### src/rtl/gpi_input_conditioner.sv
// ---------------------------------------------------------------------------
// gpi_input_conditioner
//
// Core-side conditioning stage for a GPI pad cell with a pulldown input.
// Turns on the pad input buffer, forwards the Schmitt-trigger setting,
// synchronises the asynchronous pad level, debounces it, and produces:
//   - a filtered level,
//   - single-cycle rise and fall pulses,
//   - a sticky, maskable event flag.
// The block sits between the IO ring and the GPIO register block.
//
// Parameters
//   SYNC_STAGES  synchroniser depth (>= 2)
//   CNT_W        debounce counter / threshold width
//   RST_VAL      reset level of the synchroniser and LVL_O
//
// Ports
//   CLK_I       in   core clock
//   RSTN_I      in   synchronous reset, active-low
//   EN_I        in   input enable request
//   STE_CFG_I   in   Schmitt-trigger config, forwarded to the pad
//   DBNC_I      in   debounce threshold; 0 disables filtering
//   EVT_MASK_I  in   [0] rise raises IRQ, [1] fall raises IRQ
//   IRQ_CLR_I   in   clears the sticky IRQ
//   DI_I        in   pad receiver output, asynchronous
//   IE_O        out  pad input enable
//   STE_O       out  pad Schmitt-trigger select
//   LVL_O       out  debounced level
//   RISE_O      out  one-cycle pulse on a filtered 0->1
//   FALL_O      out  one-cycle pulse on a filtered 1->0
//   IRQ_O       out  sticky event flag
// ---------------------------------------------------------------------------
module gpi_input_conditioner #(
    parameter int   SYNC_STAGES = 2,
    parameter int   CNT_W       = 8,
    parameter logic RST_VAL     = 1'b0
) (
    input  logic             CLK_I,
    input  logic             RSTN_I,
    input  logic             EN_I,
    input  logic [1:0]       STE_CFG_I,
    input  logic [CNT_W-1:0] DBNC_I,
    input  logic [1:0]       EVT_MASK_I,
    input  logic             IRQ_CLR_I,
    input  logic             DI_I,
    output logic             IE_O,
    output logic [1:0]       STE_O,
    output logic             LVL_O,
    output logic             RISE_O,
    output logic             FALL_O,
    output logic             IRQ_O
);

    // The counter doubles as the settle timer; the settle phase lasts
    // SYNC_STAGES+1 cycles, so its last cycle is the one where cnt reaches
    // SYNC_STAGES.
    localparam logic [CNT_W-1:0] SETTLE_LAST = CNT_W'(SYNC_STAGES);

    typedef enum logic [1:0] {
        ST_OFF,
        ST_SETTLE,
        ST_RUN
    } state_t;

    state_t                 state_q, state_d;
    logic [SYNC_STAGES-1:0] sync_q;
    logic                   s;
    logic [CNT_W-1:0]       cnt_q, cnt_d;
    logic                   lvl_q, lvl_d;
    logic                   rise_q, rise_d;
    logic                   fall_q, fall_d;
    logic                   ie_q, ie_d;
    logic                   irq_q, irq_d;
    logic [1:0]             ste_q;

    assign s = sync_q[SYNC_STAGES-1];

    // Synchroniser shift chain. It keeps running in every state so that s
    // already tracks the pad by the time the settle phase ends.
    always_ff @(posedge CLK_I) begin
        if (!RSTN_I) begin
            sync_q <= {SYNC_STAGES{RST_VAL}};
        end else begin
            sync_q <= {sync_q[SYNC_STAGES-2:0], DI_I};
        end
    end

    // Pad Schmitt-trigger select, registered straight from the config input.
    always_ff @(posedge CLK_I) begin
        if (!RSTN_I) begin
            ste_q <= 2'b00;
        end else begin
            ste_q <= STE_CFG_I;
        end
    end

    // State register and all registered outputs. Everything the FSM produces
    // is flopped so the pad controls and the event outputs are glitch-free.
    always_ff @(posedge CLK_I) begin
        if (!RSTN_I) begin
            state_q <= ST_OFF;
            cnt_q   <= '0;
            lvl_q   <= RST_VAL;
            rise_q  <= 1'b0;
            fall_q  <= 1'b0;
            ie_q    <= 1'b0;
            irq_q   <= 1'b0;
        end else begin
            state_q <= state_d;
            cnt_q   <= cnt_d;
            lvl_q   <= lvl_d;
            rise_q  <= rise_d;
            fall_q  <= fall_d;
            ie_q    <= ie_d;
            irq_q   <= irq_d;
        end
    end

    // Next-state and output logic.
    // OFF: pad disabled, level frozen.
    // SETTLE: waits for the freshly enabled pad value to pass through the
    //         synchroniser, then adopts it silently, with no edge pulse.
    // RUN: a mismatch between s and the filtered level must persist until
    //      the counter has reached the threshold before the level follows.
    //      Using >= means a threshold lowered below the current count takes
    //      effect on the next mismatched cycle.
    // Disabling from any state drops straight to OFF, so the 0 produced by
    // the disabled pad never reaches the level.
    always_comb begin
        state_d = state_q;
        cnt_d   = cnt_q;
        lvl_d   = lvl_q;
        rise_d  = 1'b0;
        fall_d  = 1'b0;

        case (state_q)
            ST_OFF: begin
                cnt_d = '0;
                if (EN_I) begin
                    state_d = ST_SETTLE;
                end
            end
            ST_SETTLE: begin
                if (!EN_I) begin
                    state_d = ST_OFF;
                    cnt_d   = '0;
                end else if (cnt_q == SETTLE_LAST) begin
                    lvl_d   = s;
                    cnt_d   = '0;
                    state_d = ST_RUN;
                end else begin
                    cnt_d = cnt_q + CNT_W'(1);
                end
            end
            ST_RUN: begin
                if (!EN_I) begin
                    state_d = ST_OFF;
                    cnt_d   = '0;
                end else if (s == lvl_q) begin
                    cnt_d = '0;
                end else if (cnt_q >= DBNC_I) begin
                    lvl_d  = s;
                    cnt_d  = '0;
                    rise_d = s;
                    fall_d = ~s;
                end else begin
                    cnt_d = cnt_q + CNT_W'(1);
                end
            end
            default: begin
                state_d = ST_OFF;
                cnt_d   = '0;
            end
        endcase

        ie_d  = (state_d != ST_OFF);

        // A set in the same cycle as a clear wins.
        irq_d = (rise_d & EVT_MASK_I[0]) | (fall_d & EVT_MASK_I[1]) |
                (irq_q & ~IRQ_CLR_I);
    end

    assign IE_O   = ie_q;
    assign STE_O  = ste_q;
    assign LVL_O  = lvl_q;
    assign RISE_O = rise_q;
    assign FALL_O = fall_q;
    assign IRQ_O  = irq_q;

endmodule
### config.mk
export PLATFORM = asap7
export DESIGN_NAME = gpi_input_conditioner
export DESIGN_NICKNAME = d
export VERILOG_FILES = /design/src/rtl/gpi_input_conditioner.sv
export SDC_FILE = /design/constraint.sdc
export NUM_CORES = 1
export LEC_CHECK = 0
export ABC_AREA = 1
export BUFFER_PORTS_ARGS = -buffer_cell BUFx2_ASAP7_75t_R
export CAP_MARGIN = 20
export CELL_PAD_IN_SITES_DETAIL_PLACEMENT = 0
export CELL_PAD_IN_SITES_GLOBAL_PLACEMENT = 1
export CORE_MARGIN = 1
export CORE_UTILIZATION = 35
export CORNER = WC
export DETAILED_ROUTE_END_ITERATION = 8
export PLACE_DENSITY_LB_ADDON = 0.15
export SETUP_SLACK_MARGIN = 40.0
export SLEW_MARGIN = 20
export SYNTH_ARGS = -nofsm -noshare
export SYNTH_HDL_FRONTEND = slang
export SYNTH_SLANG_ARGS = --single-unit
### constraint.sdc
# times in ps, capacitances in fF
create_clock -name CLK_I -period 690 [get_ports CLK_I]
set_input_delay 0 -clock CLK_I [delete_from_list [all_inputs] [get_ports CLK_I]]
set_output_delay 0 -clock CLK_I [all_outputs]
set_load 2 [all_outputs]
Yosys cells after proc, flatten, opt, wreduce, memory -nomap -nowiden
Cells that the tools add are included.
{"block": "classes", "n_addsub": 1, "order_cmp": 1, "eq_ne": 9, "mux": 25, "bitwise": 7, "reduce_logical": 4}
{"cell": "8-bit two-way mux", "count": 5}
{"cell": "8-bit case mux with 2 select lines", "count": 1}
{"cell": "1-bit two-way mux", "count": 13}
{"cell": "2-bit inequality test, second input constant", "count": 5}
{"cell": "8-bit by 1-bit adder with 8-bit output, second input constant", "count": 1}
{"cell": "8-bit by 2-bit equality test with 1-bit output, second input constant", "count": 1}
{"cell": "8-bit >= comparator", "count": 1}
{"cell": "2-bit two-way mux", "count": 4}
{"cell": "2-bit case mux with 3 select lines", "count": 1}
{"cell": "6-bit AND reduction", "count": 1}
{"cell": "2-bit nonzero test", "count": 2}
{"cell": "1-bit AND", "count": 3}
{"cell": "2-bit by 1-bit equality test with 1-bit output, second input constant", "count": 1}
{"cell": "2-bit equality test, second input constant", "count": 1}
{"cell": "2-bit logical NOT", "count": 1}
{"cell": "1-bit NOT", "count": 2}
{"cell": "1-bit bitwise OR", "count": 2}
{"cell": "1-bit case mux with 2 select lines", "count": 1}
{"cell": "1-bit equality test", "count": 1}
{"block": "totals", "regBits": 19, "inputBits": 17, "output_inout_bits": 7, "elab_cells": 56}

Depth between registers and ports, before layout
Gate-level depths: netlist of run 1.
{"block": "depth", "word_depth": 8, "depth_mapped": 9, "mapped_depth_nobuf": 8}

Least setup slack after synthesis of run 1
OpenSTA, ideal clock, no wires.
{"block": "synth_path", "path_kind": "reg2reg", "start": "register cnt_q[0]", "end": "register cnt_q[7]", "setup_time_ps": 30.0, "t_arrival_ps": 346.2, "required_time_ps": 660.0, "slack_ps": 313.8, "stages_incl_launch_ff": 9, "path_buffers": 0, "period_less_slack_ps": 376.2, "cell_sequence": "DFFHQNx1 NOR2x1 AND2x2 NAND2x1 NOR2x1 NAND2x1 NOR2x1 XOR2x2 NOR3x2"}
{"block": "synth_between", "elab_chain_cells": 5, "word_cells_on_any_way": 9, "classes_between": "add/sub: 1; order compare: 1; eq/ne: 1; mux: 6"}
{"element": "start, declared", "line": "68", "text": "logic [CNT_W-1:0] cnt_q, cnt_d;"}
{"element": "start signal, assigned", "line": "110", "text": "cnt_q <= cnt_d;"}
{"element": "8-bit by 1-bit adder with 8-bit output or 8-bit >= comparator (tied branches)", "line": "152, 167, 161"}
{"element": "8-bit two-way mux", "line": "161", "text": "end else if (cnt_q >= DBNC_I) begin"}
{"element": "8-bit two-way mux", "line": "159", "text": "end else if (s == lvl_q) begin"}
{"element": "8-bit two-way mux", "line": "156", "text": "if (!EN_I) begin"}
{"element": "8-bit case mux with 2 select lines *", "line": "136", "text": "case (state_q)"}
Mark *: on every way between the ends. The rest lies on a longest branch, timed or not.
A chain may end at the register's enable or synchronous reset.

Worst setup path in the final report of run 1
{"block": "layout_path", "start": "register cnt_q[6]", "end": "register cnt_q[0]"}
{"block": "layout_between", "elab_chain_cells": 5, "word_cells_on_any_way": 8, "classes_between": "order compare: 1; eq/ne: 1; mux: 6"}
{"element": "8-bit >= comparator", "line": "161"}
{"element": "8-bit two-way mux", "line": "161"}
{"element": "8-bit two-way mux", "line": "159"}
{"element": "8-bit two-way mux", "line": "156"}
{"element": "8-bit case mux with 2 select lines *", "line": "136"}
Marks and branches as above.

==> results.md, run 1 <==
- TritonCTS Buffers: 3
- Synth async-reset ratio: 0%
- Final Core Density: 46.02%
- 1st-pass router iterations: 2
- Relative slew slack: 46.02%
- Synthesized Nets: 144
- WS Path Type: reg2reg
- Synth top area cells: DFFHQNx1 (32%), NOR3x2 (13%), NOR2x1 (8.6%)
- Buf/Inv on CP: 2
- Dominant cell type by area after synthesis: DFFHQNx1
- Hold Crit Class: in2reg
- Root Driver: BUFx2
- Placed inst area: 20.18 µm²
- Num rows: 25
- H-tree Lvls: 1
- Seq/Total Area, Yosys: 31.91%
- Main synth FF type: DFFHQNx1
- Via Count: 1069
- GPL Wtd Cong: 0.5048
- Crit path time final: 479.7 ps
- GRT Overall Usage: 4.513%
- Crit-path cells: XOR2x1 > NAND2x1 > NOR2x1 > OAI21x1 > NAND2x2 > INVx2 > AOI22x1 > BUFx3 > NOR3x2
- Most frequent cells after synthesis: INVx1 (23), DFFHQNx1 (19), NOR2x1 (17), AND2x2 (9), NOR3x2 (8)
- Worst skew pair latency: 68 ps
- Synth warn: 1
- Critical path endpoint category: flip-flop
- CTS tree: built
- Register clock-pin slew on the reported worst setup and hold paths: 53 ps
- Critical Path Start Type: flip-flop
- Post-Place Cells: 199
- Design area: 21.64 µm²
- Top cell type's share of synthesized area: 31.91%
- Synth cell types: 24
- CP arrival: 546 ps
- Place WS: 209.8 ps
- Die Span X: 9.043 µm
- Setup_tns: 0 ps
- Clk sink count: 19
- Routed WL: 261 µm
- Gr ovfl total: 0
- Top Ports: 24
- Mean Syn Cell Area: 0.1367 µm²
- Clock Skew: 7.386 ps
- MaxCap Viol Count: 0
- Setup violations, final: 0
- Fin. max-slew vios: 0
- Highest-delay cell along the critical path: DFFHQNx1
- Hold Worst Slack: 0.3575 ps
- Initial DRC count: 11
- Most frequent cell after synthesis: INVx1
- Outcome: complete, no violations
- Vias per cell: 4.881
- Starting Density: 36.93%
- Worst slew pin tran: 172.7 ps
- Antenna Cells: 0
- Routed wl M3: 119 µm
- I/O Buffers: 23
- RSZ-0062 raised after global routing: no
- Crit path max-delay family: flip-flops
- Post-route setup slack: 210.3 ps
- Final Cycle Share: 69.52%
- # nets final: 187
- Largest fanout on the critical path: 5
- DPL Wire Length: 218.2 µm
- Total chip power: 0.04500 mW
- # DRC: 0
- DRT M2 WL: 107 µm
- Largest net degree at the start of global routing: 12
- LEAKAGE: 249.6 nW
- Drt wl/cell: 1.192 µm
- Peak Freq: 2085 MHz
- PwrDens: 2080 nW/µm²
- Die height: 9.043 µm
- Post-Layout Cell Count: 219
- Final Hold Vio Count: 0
- CP Data Required Time: 756 ps
- CP max stage delay: 120 ps
- Final ANT Viol Nets: 0
- Register bit total from synthesis: 19
- Global-route wire length before repair: 454 µm
- Syn Std Cell Area: 17.37 µm²
- VDD IR max: 563.8 µV
- Share of cells above drive strength 1: 45.56%
- Placeable Area: 47.02 µm²
- CTS Buffer Depth: 2
- FILL cells: 254
- Die area: 81.78 µm²
- Cells after synthesis: 127
- M4 routed WL: 19 µm
- Area grow syn2layout: 24.60%
- Vias in the first global route: 1113
## worst paths after layout
kind | startpoint | end | slack (ps) | depth (start not counted)
hold reg to reg | sync_q[0] | sync_q[1] | 72 | 1
setup / recovery | cnt_q[6] | cnt_q[0] | 210 | 9
setup reg to reg | cnt_q[6] | cnt_q[0] | 210 | 9
hold / removal | RSTN_I | LVL_O | 0.4 | 4
## what timing repair did
action	CTS	global route
endpoints found under the hold margin	11	0
hold buffers	16	0
resized for setup	0	0
setup buffers	0	0
## layout make-up
type,count,area (µm²),share of cell area (%)
multi-input combinational,81,10.28,47.51
sequential,19,5.540,25.61
timing repair buffer,41,3.003,13.88
tap,50,1.458,6.739
inverter,24,1.064,4.919
clock buffer,4,0.2916,1.348
## cells by family after synthesis
kind of cell,after synthesis,share of synthesized area (%)
compound gates,16,10.24
flops,19,31.91
simple gates,52,36.94
xor+xnor,11,10.50
buf+inv,27,8.900
fa+ha+maj,2,1.511
## power by group
part	switching, mW	internal (mW)	total (mW)
sequential	0.000182	0.0257	0.0260
combinational	0.00340	0.00309	0.00668
clock	0.00775	0.00460	0.0124
## state kept, by name, indices dropped and copies added, names as in the netlist
name	count
LVL_O	1
IE_O	1
RISE_O	1
state_q	2
cnt_q	8
sync_q	2
IRQ_O	1
FALL_O	1
STE_O	2
## layout by cell type (no fill, tap or decap)
master	count
AO21x1	3
XNOR2x2	3
OA21x2	2
AND2x2	9
OAI21x1	6
AOI21x1	4
MAJx2	2
BUFx2	44
NOR2x1	17
AOI22x1	1
INVx2	1
AND3x1	6
DFFHQNx1	19
BUFx3	1
NAND2x2	2
XOR2x2	4
AND4x1	1
NAND3x1	1
INVx1	23
NOR3x2	8
NAND2x1	7
AND4x2	1
XOR2x1	4
## per-layer routing
layer | vias to the layer above | track usage, % | part of all wire (%)
M1 | 463 | - | -
M2 | 547 | 9.650 | 41
M3 | 42 | 8.427 | 46
M4 | 17 | 1.875 | 7.3
M5 | 0 | 2.181 | 5.0
M6 | 0 | 0 | 0
M7 | - | 0 | 0
## worst register-to-register path: cells and delay by family (launching register included)
family,cells,stage delay (ps)
xor gates and xnor gates,1,49
and+or+nand+nor,4,102
buffers and inverters,2,96
AOI/OAI and AO/OA,2,114
DFF,1,120
Note: power is estimated with default switching activity, not from simulation.
==> run 2: changes to the inputs <==
clock period = 410 ps   (was 690 ps; I/O delays follow)
==> results.md, run 2 (synthesis gave the netlist of run 1 again) <==
- Root Driver: BUFx2 (unchanged)
- Largest net degree at the start of global routing: 12 (unchanged)
- Register clock-pin slew on the reported worst setup and hold paths: 55 ps (was 53 ps)
- WS Path Type: reg2reg (unchanged)
- Top Ports: 24 (unchanged)
- Outcome: complete, no violations (unchanged)
- CP Data Required Time: 462 ps (was 756 ps)
- Global-route wire length before repair: 487 µm (was 454 µm)
- Place WS: 24.44 ps (was 209.8 ps)
- Max reg flops: 8 (unchanged)
- TritonCTS Buffers: 3 (unchanged)
- Final Hold Vio Count: 0 (unchanged)
- M3 Usage GRT: 9.230% (was 8.427%)
- Top Usage Layer GRT: M2 (unchanged)
- MaxCap Viol Count: 0 (unchanged)
- Die area: 81.78 µm² (unchanged)
- DPL Wire Length: 209.2 µm (was 218.2 µm)
- Placed inst area: 20.40 µm² (was 20.18 µm²)
- Top reg by flops: cnt_q (unchanged)
- Die Span X: 9.043 µm (unchanged)
- Worst slew pin tran: 104.7 ps (was 172.7 ps)
- Worst hold path endpoint: IRQ_O (was LVL_O)
- CTS tree: built (unchanged)
- Crit-path cells: XOR2x1 > NAND2x1 > INVx1 > AOI21x1 > NAND2x2 > INVx2 > AOI22x1 > BUFx10 > NOR3x2 (was XOR2x1 > NAND2x1 > NOR2x1 > OAI21x1 > NAND2x2 > INVx2 > AOI22x1 > BUFx3 > NOR3x2)
- PwrDens: 3572 nW/µm² (was 2080 nW/µm²)
- Setup violations, final: 0 (unchanged)
- WHS Path Cells: 6 (was 4)
- Most common cell after layout, fill and taps aside: BUFx2 (unchanged)
- Clock Skew: 7.549 ps (was 7.386 ps)
- Register area: 5.540 µm² (unchanged)
- Routed WL: 270 µm (was 261 µm)
- Vias in the first global route: 1214 (was 1113)
- 1st-pass router iterations: 2 (unchanged)
- LEAKAGE: 288.8 nW (was 249.6 nW)
- # nets final: 206 (was 187)
- Initial DRC count: 7 (was 11)
- Post-route setup slack: 39.03 ps (was 210.3 ps)
- Critical path endpoint category: flip-flop (unchanged)
- Most frequent cells in the layout: BUFx2 (56), INVx1 (23), DFFHQNx1 (19) (was BUFx2 (44), INVx1 (23), DFFHQNx1 (19))
- Num rows: 25 (unchanged)
- Final Cycle Share: 90.48% (was 69.52%)
- Worst skew pair latency: 70 ps (was 68 ps)
- Clk sink count: 19 (unchanged)
- Gr ovfl total: 0 (unchanged)
- CTS Buffer Depth: 2 (unchanged)
- M4 usage: 1.719% (was 1.875%)
- Critical Path Start Type: flip-flop (unchanged)
- Final ANT Viol Nets: 0 (unchanged)
- VDD IR max: 938.0 µV (was 563.8 µV)
- Die height: 9.043 µm (unchanged)
- Peak Freq: 2696 MHz (was 2085 MHz)
- Hold Crit Class: in2reg (unchanged)
- Area grow syn2layout: 34.51% (was 24.60%)
- Crit Reg-Reg Endpoint: cnt_q[5] (was cnt_q[0])
- Highest-delay cell along the critical path: DFFHQNx1 (unchanged)
- Hold Startpoint: IRQ_CLR_I (was RSTN_I)
- GRT Overall Usage: 4.843% (was 4.513%)
- I/O Buffers: 23 (unchanged)
- FF-to-FF Start: cnt_q[6] (unchanged)
- Via Count: 1124 (was 1069)
- Placeable Area: 47.02 µm² (unchanged)
- Drt wl/cell: 1.134 µm (was 1.192 µm)
- FILL cells: 268 (was 254)
- Vias per cell: 4.723 (was 4.881)
- Starting Density: 36.93% (unchanged)
- # DRC: 0 (unchanged)
- Largest fanout on the critical path: 8 (was 5)
- Fin. max-slew vios: 0 (unchanged)
- Antenna Cells: 0 (unchanged)
- Setup_tns: 0 ps (unchanged)
- CP arrival: 423 ps (was 546 ps)
- H-tree Lvls: 1 (unchanged)
- Worst R2R Setup Slack: 39 ps (was 210 ps)
- Share of cells above drive strength 1: 51.06% (was 45.56%)
- Relative slew slack: 67.28% (was 46.02%)
- CP max stage delay: 107 ps (was 120 ps)
- Multi-input gate area: 10.28 µm² (unchanged)
- GPL Wtd Cong: 0.4894 (was 0.5048)
- M2 Use GR: 10.07% (was 9.650%)
- Total chip power: 0.08343 mW (was 0.04500 mW)
- Crit path time final: 371.0 ps (was 479.7 ps)
- Reg2reg path depth: 9 (unchanged)
- RSZ-0062 raised after global routing: yes (was no)
- Design area: 23.36 µm² (was 21.64 µm²)
-- run 2: cell count changes in the layout (fill, tap and decap cells not counted), sizes merged --
cell	change
BUF	+19
-- run 2: timing repair --
item / in CTS / in global routing
pin swaps: 5 / 3
resized for setup: 2 / 0
endpoints found under the hold margin: 11 / 0
setup buffers: 11 / 3
hold buffers: 19 / 0
setup endpoints to repair: 9 / 9
-- run 2: critical path, delay by kind of cell (launching register included) --
family                 cells  cell delay (ps)
XOR/XNOR                   1               48
flip-flops                 1              106
AO/OA/AOI/OAI              2               48
AND/OR/NAND/NOR            3               67
buffers and inverters      3               83
-- run 2: how the worst max path moves through the flow --
stage                  start        to  depth (start not counted)
finish              cnt_q[6]  cnt_q[5]                          9
CTS                 cnt_q[6]  cnt_q[0]                          9
global route        cnt_q[7]  cnt_q[2]                          9
detailed placement  cnt_q[7]  cnt_q[0]                          9
floorplan           cnt_q[6]  cnt_q[6]                          9
global placement    cnt_q[0]  cnt_q[7]                          8
-- run 2: through the flow --
stage	utilization [%]	std cells	hold slack, ps
floorplan	-	127	9.625
global placement	43.38	201	35.19
detailed placement	43.38	201	35.39
CTS	49.18	235	1.938
global route	49.67	238	0.4052
finish	49.67	238	4.112
-- run 2: area by class of cell --
cell class	count	share of cell area, %
inverter	24	4.557
multi-input combinational	81	44.01
clock buffer	4	1.810
timing repair buffer	60	19.66
sequential	19	23.72
tap	50	6.242
-- run 2: power breakdown --
group | total (mW) | switching, mW | internal (mW)
Combinational | 0.0121 | 0.00592 | 0.00595
Clock | 0.0277 | 0.0138 | 0.0139
Sequential | 0.0436 | 0.000282 | 0.0433
Total | 0.0834 | 0.0200 | 0.0631
-- run 2: routing by layer --
layer / up-vias / routed length (µm)
M1: 499 / -
M5: 0 / 18
M3: 35 / 121
M4: 16 / 17
M6: 0 / 0
M2: 574 / 114
M7: - / 0
==> run 3: changes to the inputs <==
clock period = 460 ps   (was 410 ps; I/O delays follow)
==> results.md, run 3 (synthesis gave the netlist of run 1 again) <==
- Outcome: complete, no violations (unchanged)
- Die Span X: 9.043 µm (unchanged)
- Worst skew pair latency: 67 ps (was 70 ps)
- Routed WL: 257 µm (was 270 µm)
- Die height: 9.043 µm (unchanged)
- 1st-pass router iterations: 2 (unchanged)
- Vias in the first global route: 1162 (was 1214)
- # DRC: 0 (unchanged)
- H-tree Lvls: 1 (unchanged)
- Global-route wire length before repair: 462 µm (was 487 µm)
- MaxCap Viol Count: 0 (unchanged)
- Top Ports: 24 (unchanged)
- Setup violations, final: 0 (unchanged)
- Drt wl/cell: 1.158 µm (was 1.134 µm)
- Antenna Cells: 0 (unchanged)
- Most common cell after layout, fill and taps aside: BUFx2 (unchanged)
- GRT Overall Usage: 4.561% (was 4.843%)
- Clock Skew: 6.196 ps (was 7.549 ps)
- CTS tree: built (unchanged)
- TritonCTS Buffers: 3 (unchanged)
- Gr ovfl total: 0 (unchanged)
- CP arrival: 445 ps (was 423 ps)
- Final ANT Viol Nets: 0 (unchanged)
- Peak Freq: 2505 MHz (was 2696 MHz)
- Placeable Area: 47.02 µm² (unchanged)
- CP max stage delay: 116 ps (was 107 ps)
- Clk sink count: 19 (unchanged)
- Num rows: 25 (unchanged)
- Most frequent cells in the layout: BUFx2 (46), INVx1 (23), DFFHQNx1 (19) (was BUFx2 (56), INVx1 (23), DFFHQNx1 (19))
- VDD IR max: 821.6 µV (was 938.0 µV)
- Final Core Density: 46.64% (was 49.67%)
- CP Data Required Time: 505 ps (was 462 ps)
- LEAKAGE: 254.7 nW (was 288.8 nW)
- Largest net degree at the start of global routing: 12 (unchanged)
- Critical path endpoint category: flip-flop (unchanged)
- Fin. max-slew vios: 0 (unchanged)
- M4 usage: 2.083% (was 1.719%)
- Total chip power: 0.06738 mW (was 0.08343 mW)
- Final Hold Vio Count: 0 (unchanged)
- GPL Wtd Cong: 0.5080 (was 0.4894)
- Highest-delay cell along the critical path: DFFHQNx1 (unchanged)
- Vias per cell: 4.896 (was 4.723)
- Cell mode on critical path: NOR2x1
- Area grow syn2layout: 26.28% (was 34.51%)
- DPL Wire Length: 211 µm (was 209.2 µm)
- Share of cells above drive strength 1: 46.51% (was 51.06%)
- Crit path time final: 399.2 ps (was 371.0 ps)
- Crit-path cells: NOR2x1 > AND2x2 > NAND2x1 > NOR2x1 > NAND2x1 > NOR2x1 > XOR2x2 > NOR3x2 (was XOR2x1 > NAND2x1 > INVx1 > AOI21x1 > NAND2x2 > INVx2 > AOI22x1 > BUFx10 > NOR3x2)
- Relative slew slack: 67.61% (was 67.28%)
- I/O Buffers: 23 (unchanged)
- Final Cycle Share: 86.78% (was 90.48%)
- # nets final: 190 (was 206)
- Initial DRC count: 20 (was 7)
- WS Path Type: reg2reg (unchanged)
- Max reg flops: 8 (unchanged)
- Via Count: 1087 (was 1124)
- Critical Path Start Type: flip-flop (unchanged)
- M2 Use GR: 9.907% (was 10.07%)
- Largest fanout on the critical path: 5 (was 8)
- M3 Usage GRT: 8.146% (was 9.230%)
- Root Driver: BUFx2 (unchanged)
- Die area: 81.78 µm² (unchanged)
- Hold Crit Class: in2reg (unchanged)
- Register clock-pin slew on the reported worst setup and hold paths: 50 ps (was 55 ps)
- Worst slew pin tran: 103.6 ps (was 104.7 ps)
- CTS Buffer Depth: 2 (unchanged)
- Top reg by flops: cnt_q (unchanged)
- Setup_tns: 0 ps (unchanged)
- Starting Density: 36.93% (unchanged)
- RSZ-0062 raised after global routing: no (was yes)
- Top Usage Layer GRT: M2 (unchanged)
- PwrDens: 3073 nW/µm² (was 3572 nW/µm²)
[run 3: cell types whose count changed in the layout (fill, tap and decap cells not counted), sizes merged]
cell / change
BUF: -16
[run 3: through the flow]
step                      hold slack, ps  worst slack (ps)  instances  area [µm²]
after detailed placement           35.50             48.10        199       20.22
after global placement             35.24             53.80        199       20.22
after CTS                          2.882             40.81        220       21.75
final                              4.885             60.81        222       21.93
after floorplan                    9.625             83.77        127       17.36
after global routing               3.747             44.63        222       21.93
[run 3: worst paths after layout]
kind                            startpoint         to  slack, ps  depth (start not counted)
worst max register to register    cnt_q[0]   cnt_q[7]         61                          8
worst min register to register   sync_q[0]  sync_q[1]         72                          1
worst max-delay path              cnt_q[0]   cnt_q[7]         61                          8
worst min-delay path                RSTN_I      LVL_O          5                          4
[run 3: power by group]
group,switching (mW),internal [mW],total (mW)
registers,0.000271,0.0386,0.0389
clock network,0.0113,0.00689,0.0182
logic,0.00519,0.00490,0.0103
total,0.0167,0.0504,0.0674
[run 3: worst max-delay path, delay by kind of cell (launching register included)]
kind | cells | cell delay (ps)
xor+xnor | 1 | 49
flops | 1 | 116
simple gates | 7 | 211
[run 3: what timing repair did]
item	CTS	global route
hold buffers	17	0
setup buffers	0	2
resized for setup	0	1
hold endpoints to repair	10	0
endpoints found under the setup margin	0	8
[run 3: metal layers]
layer	wire, µm	vias up
M1	-	471
M2	110	557
M3	110	42
M4	18	17
M5	18	0
M6	0	0
M7	0	-
[run 3: layout make-up]
type	count	area (µm²)
Sequential cell	19	5.540
Tap cell	50	1.458
Clock buffer	4	0.2916
Timing Repair Buffer	44	3.295
Fill cell	285	25.09
Inverter	24	1.064
Multi-Input combinational cell	81	10.28
